$ cat config.mk
export PLATFORM = asap7
export DESIGN_NAME = log2_hist
export DESIGN_NICKNAME = d
export VERILOG_FILES = /design/src/rtl/log2_hist_pkg.sv /design/src/rtl/log2_hist_cnt.sv /design/src/rtl/log2_hist.sv
export SDC_FILE = /design/constraint.sdc
export NUM_CORES = 1
export LEC_CHECK = 0
export ABC_AREA = 1
export BUFFER_PORTS_ARGS = -buffer_cell BUFx2_ASAP7_75t_R
export CORE_MARGIN = 1.2
export CORE_UTILIZATION = 24
export CORNER = BC
export CTS_BUF_LIST = BUFx8_ASAP7_75t_R
export DETAILED_ROUTE_END_ITERATION = 10
export HOLD_SLACK_MARGIN = 10.0
export PLACE_DENSITY = 0.44
export SYNTH_ARGS = -nofsm -noshare
export SYNTH_HDL_FRONTEND = slang
export SYNTH_HIERARCHICAL = 1
export SYNTH_MINIMUM_KEEP_SIZE = 0
export SYNTH_SLANG_ARGS = --single-unit
$ cat constraint.sdc
# times in ps, capacitances in fF
create_clock -name Clk -period 670 [get_ports Clk]
set_clock_uncertainty 20 [all_clocks]
set_input_delay 100.5 -clock Clk [delete_from_list [all_inputs] [get_ports Clk]]
set_output_delay 100.5 -clock Clk [all_outputs]
set_load 2 [all_outputs]
$ cat src/rtl/log2_hist_pkg.sv
// Shared constants and state type for the log2-code histogram accumulator.
package log2_hist_pkg;

    localparam int unsigned NBINS = 12;
    localparam int unsigned BIN_W = 4;

    localparam logic [BIN_W-1:0] OOR_CODE = 4'd12;
    localparam logic [BIN_W-1:0] LAST_BIN = 4'd11;

    typedef enum logic {
        ST_ACC,
        ST_DUMP
    } state_t;

endpackage

$ cat src/rtl/log2_hist_cnt.sv
// Single histogram bin counter with increment/clear and reach-maximum pulse.
// Saturating when HIST_SAT_EN is defined, wrapping otherwise.
module log2_hist_cnt #(
    parameter int unsigned CNT_W = 16
) (
    input  logic             clk,
    input  logic             rst_n,
    input  logic             inc,
    input  logic             clr,
    output logic [CNT_W-1:0] count,
    output logic             sat
);

`ifdef HIST_SAT_EN
    logic at_max;

    assign at_max = (count == '1);
    // Pulses only on the increment that lands exactly on the maximum.
    assign sat    = inc && !clr && (count == ~CNT_W'(1));

    always_ff @(posedge clk or negedge rst_n) begin
        if (!rst_n) begin
            count <= '0;
        end else if (clr) begin
            count <= '0;
        end else if (inc && !at_max) begin
            count <= count + CNT_W'(1);
        end
    end
`else
    assign sat = 1'b0;

    always_ff @(posedge clk or negedge rst_n) begin
        if (!rst_n) begin
            count <= '0;
        end else if (clr) begin
            count <= '0;
        end else if (inc) begin
            count <= count + CNT_W'(1);
        end
    end
`endif

endmodule

$ cat src/rtl/log2_hist.sv
// Log2-code histogram: counts codes 0..11 into bins, streams counts out on request.
// Optional saturating counters via HIST_SAT_EN.
module log2_hist
    import log2_hist_pkg::*;
#(
    parameter int unsigned CNT_W = 16
) (
    input  logic             Clk,
    input  logic             Rst_n,
    input  logic             InValid,
    output logic             InReady,
    input  logic [3:0]       DatIn,
    input  logic             Clear,
    input  logic             DumpReq,
    input  logic             ClrOnDump,
    output logic             OutValid,
    input  logic             OutReady,
    output logic [3:0]       OutBin,
    output logic [CNT_W-1:0] OutCount,
    output logic             Done,
    output logic             OorErr,
    output logic             LostErr,
    output logic             SatErr
);

    state_t           state, state_nxt;
    logic [BIN_W-1:0] ptr, ptr_nxt;
    logic             cod, cod_nxt;
    logic             done_nxt;
    logic             oor_nxt, lost_nxt, flags_clr;

    logic [NBINS-1:0] inc, clr, sat_hit;
    logic [CNT_W-1:0] cnt [NBINS];

    for (genvar g = 0; g < NBINS; g++) begin : g_bin
        log2_hist_cnt #(
            .CNT_W(CNT_W)
        ) u_cnt (
            .clk  (Clk),
            .rst_n(Rst_n),
            .inc  (inc[g]),
            .clr  (clr[g]),
            .count(cnt[g]),
            .sat  (sat_hit[g])
        );
    end

    always_ff @(posedge Clk or negedge Rst_n) begin
        if (!Rst_n) begin
            state   <= ST_ACC;
            ptr     <= '0;
            cod     <= 1'b0;
            Done    <= 1'b0;
            OorErr  <= 1'b0;
            LostErr <= 1'b0;
            SatErr  <= 1'b0;
        end else begin
            state   <= state_nxt;
            ptr     <= ptr_nxt;
            cod     <= cod_nxt;
            Done    <= done_nxt;
            OorErr  <= oor_nxt;
            LostErr <= lost_nxt;
            SatErr  <= flags_clr ? 1'b0 : (SatErr | (|sat_hit));
        end
    end

    always_comb begin
        state_nxt = state;
        ptr_nxt   = ptr;
        cod_nxt   = cod;
        done_nxt  = 1'b0;
        oor_nxt   = OorErr;
        lost_nxt  = LostErr;
        flags_clr = 1'b0;
        inc       = '0;
        clr       = '0;

        unique case (state)
            ST_ACC: begin
                if (Clear) begin
                    clr       = '1;
                    flags_clr = 1'b1;
                    oor_nxt   = 1'b0;
                    lost_nxt  = 1'b0;
                end else begin
                    if (InValid) begin
                        if (DatIn >= OOR_CODE) begin
                            oor_nxt = 1'b1;
                        end else begin
                            for (int unsigned i = 0; i < NBINS; i++) begin
                                inc[i] = (DatIn == BIN_W'(i));
                            end
                        end
                    end
                    // The same-cycle sample is counted before the readout begins.
                    if (DumpReq) begin
                        state_nxt = ST_DUMP;
                        ptr_nxt   = '0;
                        cod_nxt   = ClrOnDump;
                    end
                end
            end
            ST_DUMP: begin
                if (InValid) begin
                    lost_nxt = 1'b1;
                end
                if (OutReady) begin
                    for (int unsigned i = 0; i < NBINS; i++) begin
                        clr[i] = cod && (ptr == BIN_W'(i));
                    end
                    if (ptr == LAST_BIN) begin
                        state_nxt = ST_ACC;
                        ptr_nxt   = '0;
                        done_nxt  = 1'b1;
                    end else begin
                        ptr_nxt = ptr + BIN_W'(1);
                    end
                end
            end
            default: begin
                state_nxt = ST_ACC;
                ptr_nxt   = '0;
            end
        endcase
    end

    // Outputs depend only on registered state, never on OutReady.
    always_comb begin
        InReady  = (state == ST_ACC);
        OutValid = (state == ST_DUMP);
        OutBin   = ptr;
        OutCount = '0;
        if (state == ST_DUMP) begin
            for (int unsigned i = 0; i < NBINS; i++) begin
                if (ptr == BIN_W'(i)) begin
                    OutCount = cnt[i];
                end
            end
        end
    end

endmodule
==> flow_results.org, run 1 <==
** Critical path
- For the worst setup path, the data arrival time is 349 ps.
- Cells along the critical path :: INVx3 -> NOR2x2 -> NAND2x2 -> INVx1 -> AO22x1 -> NOR3x1 -> AOI21x1 -> BUFx2
- Data on the critical path is required at its endpoint by 550 ps.
- Slowest-stage cell, CP :: DFFASRHQNx1_ASAP7_75t_R
- CP peak stage delay :: 57 ps
- Number of buffers and inverters on the critical path :: 3
- Class of the most critical setup path :: reg -> out
- Kind of cell adding the most delay to the critical path :: simple AND/OR/NAND/NOR gates
- R2r setup slk :: 298 ps
- Of all nets on the critical path, the largest fanout is 25.
- STA classifies the critical path startpoint as a register.
- The worst setup path is captured at an output port.

** Yosys
- The average instance in the mapped netlist occupies 0.1218 µm².
- The synthesized netlist occupies a cell area of 246.5 µm².
- Summing the sequential cell areas from Yosys gives 31.07% of the chip area.
- For this run, the leading register cell type out of synthesis is DFFASRHQNx1_ASAP7_75t_R.
- Cell types with the largest area share after synthesis :: DFFASRHQNx1_ASAP7_75t_R 31%, NOR2x1_ASAP7_75t_R 12%, NAND2x1_ASAP7_75t_R 7.4%
- Most common cell in the netlist :: INVx1_ASAP7_75t_R
- Of all cell types, the one taking the most synthesized area is DFFASRHQNx1_ASAP7_75t_R.
- Number of warnings printed during yosys synthesis :: 44
- Counting every instance in the synthesized netlist gives 2,023.
- Commonest cells in the synthesized netlist :: 349 x INVx1_ASAP7_75t_R, 339 x NOR2x1_ASAP7_75t_R, 209 x NAND2x1_ASAP7_75t_R
- Flops & latches, synth :: 202
- Count of cell types in the netlist :: 36
- Area share of the largest cell type after synthesis :: 31.07%
- Async S/R FF share, synth :: 100.0%

** STA
- Tightest slew margin relative to the limit :: 48.01%
- Setup repair after global routing left no endpoint under its margin.
- Final Worst Setup Slack :: 200.9 ps
- The worst path needs 469.1 ps of the cycle, external delays included.
- Maximum clock rate :: 2132 MHz
- Number of failing hold endpoints at the final stage :: 0
- Final slew viol count :: 0
- Setup violations remaining at the end of the flow were counted as 0.
- Ratio of final minimum period to clock period :: 70.01%
- For the final routed database, the setup TNS stands at 0 ps.
- For the pin with the worst max-slew slack, the measured transition is 166.4 ps.

** Route
- First-pass detailed-route iteration total :: 5
- Number of remaining DRC errors :: 0
- DR WL/cell :: 2.610 µm
- In this run, the number of DRC markers left after iteration 0 of detailed routing was 305.
- Count of nets left with antenna violations after detail routing :: 0
- Wirelength, routed :: 6.556 mm
- The final route contains 17.44k vias.
- Average via count per standard cell :: 6.942

** Status
- Result of the run :: completed

** Floorplanning
- The die is 34.45 µm tall.
- Initial Util :: 24.20%
- The floorplan step set the die width to 34.45 µm.
- IO Pins :: 37
- The floorplan has 118 rows.
- Area of the die :: 1187 µm²
- Total core area :: 1019 µm²

** Global routing
- After global routing, the most crowded layer is M2.
- Global routing used 16.55% of the available M2 tracks.
- Global-route usage over all layers :: 6.498%
- Pin count of the biggest net entering global routing :: 110
- GRT M3 Usage :: 12.96%
- In the global route stage, M4 resource usage came out at 1.222%.
- The number of global-route vias before repair came to 15.58k.
- The first global-routing pass estimated 9.643 mm of wire.
- Aggregate global routing overflow :: 0

** Power and ir drop
- Power spread over the standard cell area amounts to 4412 nW/µm².
- The analysis attributes to cell leakage a power of 0.1276 µW.
- Worst IR drop on VDD :: 0.001953 V
- Total power draw :: 1170 µW

** Clock tree
- Once the clock tree was built, the resizer swapped 0 gates to a different size.
- The clock net in this run drives a total of 202 sinks.
- In this run the number of H-tree levels came out at 1.
- At the later pin of the worst-skew pair, clock insertion delay measures 66 ps.
- Clock buffer depth :: 3
- Clock-pin slew on the worst setup and hold paths :: 11 ps
- CTS tree :: done
- Cts bufs inserted :: 28
- Postcts setup bufs :: 0
- Post-cts hold buffer count :: 0
- CTS Root Cell :: BUFx8_ASAP7_75t_R

** Hold path
- The min-delay analysis places its worst path in the category in -> reg.

** Finish
- Proportion of layout cells with a drive suffix above 1 :: 15.57%
- Syn-to-layout area delta :: 7.560%
- The repair_antennas step left the layout with diodes totalling 0.
- The final layout contains 2,206 nets.

** Place
- At the end of routability-driven placement, the weighted congestion stood at 0.6097.
- Port buffering added 36 buffers.
- HPWL after detailed placement :: 5.263 mm
- Prior to clock tree synthesis, the placed netlist has a worst setup slack of 275.9 ps.

** Job
- Across the run, the number of max-cap violations was 0.
layout by cell type, fill, tap and decap left out, drive strengths merged, types with 2 or more instances in the layout:
cell,n
AND3,146
AO21,52
NAND3,67
OA21,52
BUF,82
AOI211,24
AO22,6
AND2,18
OR4,41
AOI22,3
NOR2,428
NOR3,49
TIELO,12
OAI21,73
TIEHI,202
AND4,51
DFFASRHQN,202
NAND2,256
OR2,2
AOI21,53
INV,395
power by group:
group / internal (µW) / switching, µW
Sequential: 286 / 30.0
Combinational: 97.2 / 294
Clock: 279 / 183
Total: 662 / 507
worst paths after layout:
check,from,end,cells past startpoint
min in group asynchronous,Rst_n,g_bin[1].u_cnt/count[6],2
setup reg to reg,OutBin[2],g_bin[11].u_cnt/count[0],8
hold / removal,ClrOnDump,cod,2
max in group asynchronous,Rst_n,g_bin[11].u_cnt/count[7],3
setup / recovery,OutBin[2],OutCount[4],8
hold reg to reg,OorErr,OorErr,2
metal layers:
| metal | up-vias | wire, µm |
|---|---|---|
| M7 | - | 0 |
| M6 | 0 | 0 |
| M5 | 0 | 103 |
| M4 | 86 | 409 |
| M3 | 710 | 3149 |
| M2 | 10170 | 2893 |
| M1 | 6468 | - |
cell type report:
class,instances,area (µm²)
fill,4670,753.4
tap,296,8.631
sequential,202,76.57
tie,214,9.360
multi-input combinational,1323,140.9
timing repair buffer,41,3.674
clock inverter,10,0.5686
inverter,385,18.20
clock buffer,41,7.173
cells by family (layout without fill, tap and decap cells):
group,Yosys count,in the layout,synth area share [%]
DFF,202,202,31.07
buffers and inverters,473,477,11.31
and+or+nand+nor,1059,1059,44.93
other,25,214,0.4437
AOI/OAI and AO/OA,264,264,12.24
metrics by stage:
step | instance area, µm² | instances | utilization [%] | hold WS [ps]
final | 265.1 | 2512 | 26.03 | 26.99
after global routing | 265.1 | 2512 | 26.03 | 22.04
after detailed placement | 256.7 | 2459 | 25.21 | 29.44
after global placement | 256.7 | 2459 | 25.21 | 29.44
after floorplan | 254.7 | 2212 | - | 29.62
after CTS | 264.5 | 2510 | 25.97 | 21.09
state kept, by name (all words and copies together), names as in the netlist:
signal / cells
Done: 1
OorErr: 1
g_bin.u_cnt/count: 192
LostErr: 1
SatErr: 1
cod: 1
OutValid: 1
OutBin: 4
No activity file was read; power rests on OpenSTA's default activity.
==> inputs of run 2 (changes only) <==
- PLACE_DENSITY: 0.44 -> 0.45
- clock period: 670 -> 425 ps (I/O delays scaled with it)
==> run 2 against run 1 <==
Effect of this change: combinational power up 63%; sequential cell count unchanged; first-iteration DRC count is 36% higher.
==> flow_results.org, run 2 (same netlist as run 1, synthesis figures left out) <==
** Status
- The run finished with clean final reports.

** STA
- Tightest slew margin relative to the limit :: 44.18%
- Ratio of final minimum period to clock period :: 95.63%
- Maximum clock rate :: 2461 MHz
- Worst hold slack :: 17.63 ps
- Worst Tran Pin Value :: 178.6 ps
- The number of max-slew violations in the final report is 0.
- The count of endpoints failing hold in the final timing report was 0.
- Total of endpoints with negative setup slack in the final report :: 0
- Setup total negative slack on the finished layout was measured at 0 ps.
- The clock period could shrink to 406.4 ps.
- Final Worst Setup Slack :: 18.58 ps
- Unrepaired setup endpoints after global routing :: no

** Global routing
- The number of global-route vias before repair was 15.67k.
- Aggregate global routing overflow :: 0
- Pin count of the biggest net entering global routing :: 93
- Global routing consumed, over all layers together, 6.512% of the routing resources.
- Wire length of the first global-routing pass :: 9.671 mm

** Floorplanning
- The floorplan step defined a die boundary enclosing 1187 µm².
- After floorplanning, the core was sized to cover 1019 µm².
- In this run the horizontal extent of the chip is 34.45 µm.
- Row generation in the floorplan step produced 118 rows.
- Initial Util :: 24.20%
- In this run the vertical extent of the chip is 34.45 µm.
- IO Pins :: 37

** Clock tree
- The clock net in this run drives a total of 202 sinks.
- Buffers inserted during clock tree synthesis total 29.
- Clock-pin slew on the worst setup and hold paths :: 11 ps
- Counting along the longest clock path gives a buffer depth of 3.
- At the later pin of the worst-skew pair, clock insertion delay measures 67 ps.
- The tree is rooted in a BUFx8_ASAP7_75t_R.
- CTS tree :: done
- CTS built an H-tree with a depth of 1.

** Place
- Port buffering added 36 buffers.
- After detailed placement, the design holds a cell count of 2,462.
- After detailed placement, the total cell area comes to 257.0 µm².
- HPWL after detailed placement :: 5.264 mm
- Weighted congestion at the end of routability-driven global placement :: 0.6141
- At the placement stage, the worst setup path has a slack of 71.03 ps.

** Critical path
- The setup check on the worst reg-to-reg path leaves a slack of 75 ps.
- In this run the worst path has a maximum fanout of 11.
- Class of the most critical setup path :: reg -> out
- STA classifies the critical path startpoint as a register.
- STA puts the critical path data arrival time at 323 ps.
- Endpoint class of the critical path :: output port
- For the worst setup path, the data required time is 341 ps.

** Finish
- Summing all non-filler instances in the final layout gives an area of 265.8 µm².
- At the end of the flow, the number of nets in the layout was 2,226.
- Most common library cell in the layout ignoring fill and taps :: INVx1_ASAP7_75t_R
- In the layout the commonest cells are 357 x INVx1_ASAP7_75t_R, 340 x NOR2x1_ASAP7_75t_R, 209 x NAND2x1_ASAP7_75t_R, 202 x DFFASRHQNx1_ASAP7_75t_R, 202 x TIEHIx1_ASAP7_75t_R.
- Register bank with the most flops :: g_bin.u_cnt/count
- Compared with the post-synthesis result, the final layout area differs by 7.838%.
- Non-filler cells in the finished layout :: 2,529
- Of the cells placed in the final design, the portion with a size suffix greater than 1 is 16.03%.
- Number of diodes added for antenna fixing :: 0
- The register with the most flip-flops in the layout has 192 of them.

** Route
- The pre-antenna-repair detailed-routing pass consisted of 4 iterations.
- The first routing iteration left 414 violations.
- After detailed routing, the number of vias per cell comes to 6.859.
- After detailed routing, the average wire length per cell comes to 2.607 µm.
- Count of vias placed by the detailed router :: 17.35k
- Wirelength, routed :: 6.593 mm
- The detail route stage leaves a number of antenna-violating nets equal to 0.
- For this run, design rule violations remaining after detail routing come to 0.

** Job
- Maxcap violations :: 0

** Power and ir drop
- For this design the ratio of total power to cell area is 6899 nW/µm².
- Worst IR drop on VDD :: 0.002677 V
- Summed over all cells, the static leakage comes to 0.1278 µW.

** Hold path
- Path class of the lowest-slack min-delay path :: in -> reg
## run 2: cell count changes in the layout (fill, tap and decap cells not counted), sizes merged
cell	change
BUF	+15
INV	+1
NOR2	+1
## run 2: report_power, final
group / internal (µW) / switching [µW]
sequential: 452 / 48.1
combinational: 167 / 470
clock: 408 / 289
total: 1030 / 807
## run 2: worst paths after layout
check | cells past startpoint | startpoint | to
worst max-delay path | 7 | OutBin[1] | OutCount[4]
worst min-delay path | 4 | DatIn[2] | OorErr
worst max register to register | 7 | OutBin[1] | g_bin[11].u_cnt/count[0]
worst min register to register | 2 | OorErr | OorErr
max in group asynchronous | 5 | Rst_n | g_bin[8].u_cnt/count[15]
min in group asynchronous | 4 | Rst_n | g_bin[0].u_cnt/count[1]
## run 2: area by class of cell
| type | instances | area [µm²] |
|---|---|---|
| multi-input cells | 1324 | 141.0 |
| well taps | 296 | 8.631 |
| flip-flops and latches | 202 | 76.57 |
| tie cells | 214 | 9.360 |
| clock inverters | 11 | 0.5395 |
| repair buffers | 59 | 4.826 |
| inverters | 385 | 18.20 |
| fillers | 4686 | 752.7 |
| clock buffers | 38 | 6.648 |
## run 2: repair_timing
item | 4_1_cts | 5_1_grt
hold endpoints to repair | 20 | 0
setup buffers | 0 | 3
endpoints found under the setup margin | 0 | 5
hold buffers | 13 | 0
resized for setup | 0 | 0
## run 2: worst max-delay path, cell delays in order (launching register included)
cell and delay, ps:
DFFASRHQNx1_ASAP7_75t_R 65, NOR2x2_ASAP7_75t_R 31, NAND2x2_ASAP7_75t_R 35, INVx1_ASAP7_75t_R 43
AO22x1_ASAP7_75t_R 36, NOR3x1_ASAP7_75t_R 12, AOI21x1_ASAP7_75t_R 11, BUFx2_ASAP7_75t_R 21
## run 2: per-stage QoR
stage | total power [µW] | utilization (%)
global route | 1906 | 26.10
detailed placement | 1125 | 25.23
floorplan | 1084 | -
finish | 1834 | 26.10
global placement | 1123 | 25.23
CTS | 1834 | 26.03
## run 2: per-layer routing
metal	global-route usage [%]	routed length (µm)
M7	0	0
M6	0	0
M5	0.8156	116
M4	1.303	403
M3	12.65	3084
M2	16.92	2987
==> inputs of run 3 (changes only) <==
- ABC_AREA: 1 -> not set
- CTS_CLUSTER_DIAMETER: not set -> 5
==> run 3 against run 2 <==
Effect of this change: via count down 13%; sequential power grew to 2.8 times the previous value; first-iteration DRC count is 18% lower; cell area shrank 20%; non-clock buffer count decreased by 2; synthesized cell count is 29% lower; sequential share of layout area up 7.2 points; critical endpoint is now OutCount[14]; largest cell class unchanged.
==> flow_results.org, run 3 <==
** Status
- The run finished with clean final reports.

** Yosys
- For this run, asynchronously set or reset flops after synthesis account for 100.0%.
- Most common cell in the netlist :: INVx1_ASAP7_75t_R
- Synthesis produced 1,439 cells.
- Counting flops and latches in the post-synthesis netlist gives 202.
- Summing the sequential cell areas from Yosys gives 40.82% of the chip area.
- The commonest cells after synthesis are 220 x INVx1_ASAP7_75t_R, 202 x DFFASRHQNx1_ASAP7_75t_R, 130 x AND3x1_ASAP7_75t_R.
- The synthesized netlist occupies a cell area of 187.6 µm².
- Number of warnings printed during yosys synthesis :: 44
- The netlist uses 33 different library cells.
- By area the synthesized netlist is led by DFFASRHQNx1_ASAP7_75t_R 41%, AND3x1_ASAP7_75t_R 6.1%, OR4x1_ASAP7_75t_R 5.4%.
- Average footprint of a synthesized cell :: 0.1304 µm²
- Among all flip-flop cells after synthesis, the most frequent one is DFFASRHQNx1_ASAP7_75t_R.
- The largest total area in the synthesized netlist belongs to DFFASRHQNx1_ASAP7_75t_R.
- In this run the biggest area consumer among cell types represents 40.82% of the synthesized area.

** Global routing
- Aggregate global routing overflow :: 0
- M2 Resource Use GR :: 17.80%
- Global routing consumed, on the M4 layer, 1.987% of the routing resources.
- Pin count of the biggest net entering global routing :: 59
- Global routing used 7.086% of the available tracks.
- GRT M3 Usage :: 13.56%
- The first global-routing pass estimated 8.077 mm of wire.
- The number of global-route vias before repair is 12.85k.
- The layer flagged by global routing as most heavily used is M2.

** Power and ir drop
- IR analysis of the VDD net gives a maximum drop of 0.003662 V.
- For this design the static power due to leakage is 0.1043 µW.
- Power Density :: 18,380 nW/µm²

** Finish
- The finished layout holds 1,952 standard cells, fillers aside.
- Once layout is complete, the utilization of the core stands at 27.74%.
- Number of diodes added for antenna fixing :: 0
- Post-layout net count :: 1,671
- Register bank with the most flops :: g_bin.u_cnt/count
- Syn-to-layout area delta :: 13.47%
- The register with the most flip-flops in the layout has 192 of them.
- The top cell types in the final layout, fill and taps aside, are 222 x INVx1_ASAP7_75t_R, 202 x DFFASRHQNx1_ASAP7_75t_R, 202 x TIEHIx1_ASAP7_75t_R, 130 x AND3x1_ASAP7_75t_R, 101 x NAND2x1_ASAP7_75t_R.
- Filler Cells Inserted :: 3,591
- Cells with a size suffix above 1 make up 21.23% of the layout.
- Most common library cell in the layout ignoring fill and taps :: INVx1_ASAP7_75t_R

** Floorplanning
- X dimension of the die :: 30.36 µm
- In this run the core area contains 102 standard-cell rows.
- Vertical die dimension :: 30.36 µm
- Total core area :: 767.4 µm²
- Initial Util :: 24.45%
- IO Pins :: 37
- Area of the die :: 921.5 µm²

** Critical path
- Together, buffers and inverters on the worst path number 2.
- Counting stages on the worst path, the most repeated cell is AND2x2_ASAP7_75t_R.
- Kind of cell adding the most delay to the critical path :: simple AND/OR/NAND/NOR gates
- CP peak stage delay :: 68 ps
- Slowest-stage cell, CP :: DFFASRHQNx1_ASAP7_75t_R
- The critical path is of the reg -> out type.
- STA classifies the critical path startpoint as a register.
- Data on the critical path arrives at its endpoint at 331 ps.
- Cells along the critical path :: BUFx3 -> AND2x2 -> AND3x1 -> AO222x2 -> OR3x1 -> AND2x2 -> BUFx2
- Worst Path Required :: 341 ps
- Endpoint class of the critical path :: output port
- Along the worst path, the maximum fanout reaches 21.

** Route
- Wire segments on M3 add up to 2.616 mm in the final route.
- Dividing the detail-routed wire length by the instance count gives 2.863 µm.
- Wirelength, routed :: 5.589 mm
- Average via count per standard cell :: 7.730
- After detailed routing, the number of remaining DRC violations is 0.
- In the final routing, the length of wire on M2 measures 2.371 mm.
- Initial detailed-routing violation count :: 341
- The detail route stage leaves a number of antenna-violating nets equal to 0.
- Count of vias placed by the detailed router :: 15.09k
- M4 wire length :: 488 µm
- The first detailed-routing pass ran for 4 iterations.

** STA
- The worst pin sits at a relative slew slack of 53.99%.
- Shortest period the worst path allows :: 414.5 ps
- For the final routed database, the setup TNS stands at 0 ps.
- Unrepaired setup endpoints after global routing :: no
- For the pin with the worst max-slew slack, the measured transition is 147.2 ps.
- Timing would allow up to 2412 MHz.
- Ratio of final minimum period to clock period :: 97.53%
- Final slew viol count :: 0
- The count of endpoints failing hold in the final timing report came to 0.
- Total of endpoints with negative setup slack in the final report :: 0

** Clock tree
- Clock-pin slew on the worst setup and hold paths :: 10 ps
- CTS tree :: done
- In this run, CTS created clock tree buffers numbering 44.
- Worst skew pair latency :: 66 ps
- The cell sitting at the root of the clock tree is a BUFx8_ASAP7_75t_R.
- In this run the deepest clock path goes through 3 buffers.
- In this run the post-CTS setup repair buffer count came out at 0.
- Sink count of the clock tree :: 202
- Level count of the clock H-tree :: 2

** Place
- Routability-driven placement finished with a final weighted congestion of 0.5870.
- Once placement completed, the tool counted placed cells totaling 1,859.
- Detailed placement finished with a half-perimeter wire length of 4.158 mm.
- Port buffer count :: 36

** Hold path
- Path class of the lowest-slack min-delay path :: in -> async

** Job
- Maxcap violations :: 0
[run 3: cell types whose count changed in the layout (fill, tap and decap cells not counted), sizes merged, moves of 46 or more]
| cell | delta |
|---|---|
| NAND3 | -67 |
| OR4 | +70 |
| NOR3 | -49 |
| INV | -134 |
| OR3 | +65 |
| NOR2 | -395 |
| NAND2 | -155 |
| AND4 | -49 |
| AND2 | +68 |
| AO32 | +46 |
| AOI21 | -52 |
[run 3: final timing paths]
path / start / to / slack, ps / cells after the start
hold / removal: Rst_n / g_bin[0].u_cnt/count[14] / 16 / 3
setup reg to reg: OutBin[0] / g_bin[8].u_cnt/count[13] / 106 / 6
setup / recovery: OutBin[0] / OutCount[14] / 10 / 7
hold reg to reg: cod / cod / 29 / 2
min in group Clk: DumpReq / cod / 18 / 4
max in group asynchronous: Rst_n / g_bin[5].u_cnt/count[5] / 269 / 4
[run 3: layout make-up]
cell class                      count  area [µm²]  area share (%)
Clock inverter                     26       1.764          0.8288
Timing Repair Buffer               57       4.564           2.144
Tap cell                          256       7.465           3.507
Clock buffer                       56       9.798           4.603
Inverter                          236       10.63           4.993
Sequential cell                   202       76.57           35.98
Tie cell                          214       9.360           4.398
Multi-Input combinational cell    905       92.70           43.55
[run 3: routing by layer]
metal / vias to the layer above / share of wire [%]
M7: - / 0
M6: 0 / 0
M5: 0 / 2.0
M4: 99 / 8.7
M3: 871 / 47
M2: 8838 / 42
M1: 5281 / -
[run 3: worst register-to-register path: stages, from the launching register on]
cell and delay, ps:
DFFASRHQNx1_ASAP7_75t_R 68, BUFx3_ASAP7_75t_R 37, AND2x2_ASAP7_75t_R 43, AND3x1_ASAP7_75t_R 32, AO21x1_ASAP7_75t_R 28, INVx1_ASAP7_75t_R 38
OA211x2_ASAP7_75t_R 47
[run 3: kinds of logic after synthesis]
| logic type | after synthesis | synth area share, % |
|---|---|---|
| buf+inv | 307 | 9.179 |
| flops | 202 | 40.82 |
| simple gates | 581 | 28.73 |
| xor+xnor | 37 | 3.163 |
| compound gates | 287 | 17.52 |
| other cells | 25 | 0.5829 |
[run 3: metrics by stage]
stage	instance area [µm²]	hold slack [ps]	setup WS [ps]	power (µW)
final	212.9	16.48	10.49	3913
after detailed placement	200.5	28.06	81.65	2927
after floorplan	195.9	26.18	131.3	2582
after global placement	200.5	27.98	84.16	2926
after CTS	212.8	12.11	9.223	3915
after global routing	212.9	12.62	0.3446	4046
[run 3: timing repair]
item	in CTS	in global routing
gates resized for setup	0	1
endpoints found under the setup margin	0	1
hold endpoints to repair	53	0
hold buffers	11	0
[run 3: where the power goes]
part           leakage [µW]  internal (µW)  total, µW  switching [µW]
logic                0.0728            708       1550             844
clock network       0.00965            615        972             357
registers            0.0219            989       1390             399
total                 0.104           2310       3910            1600
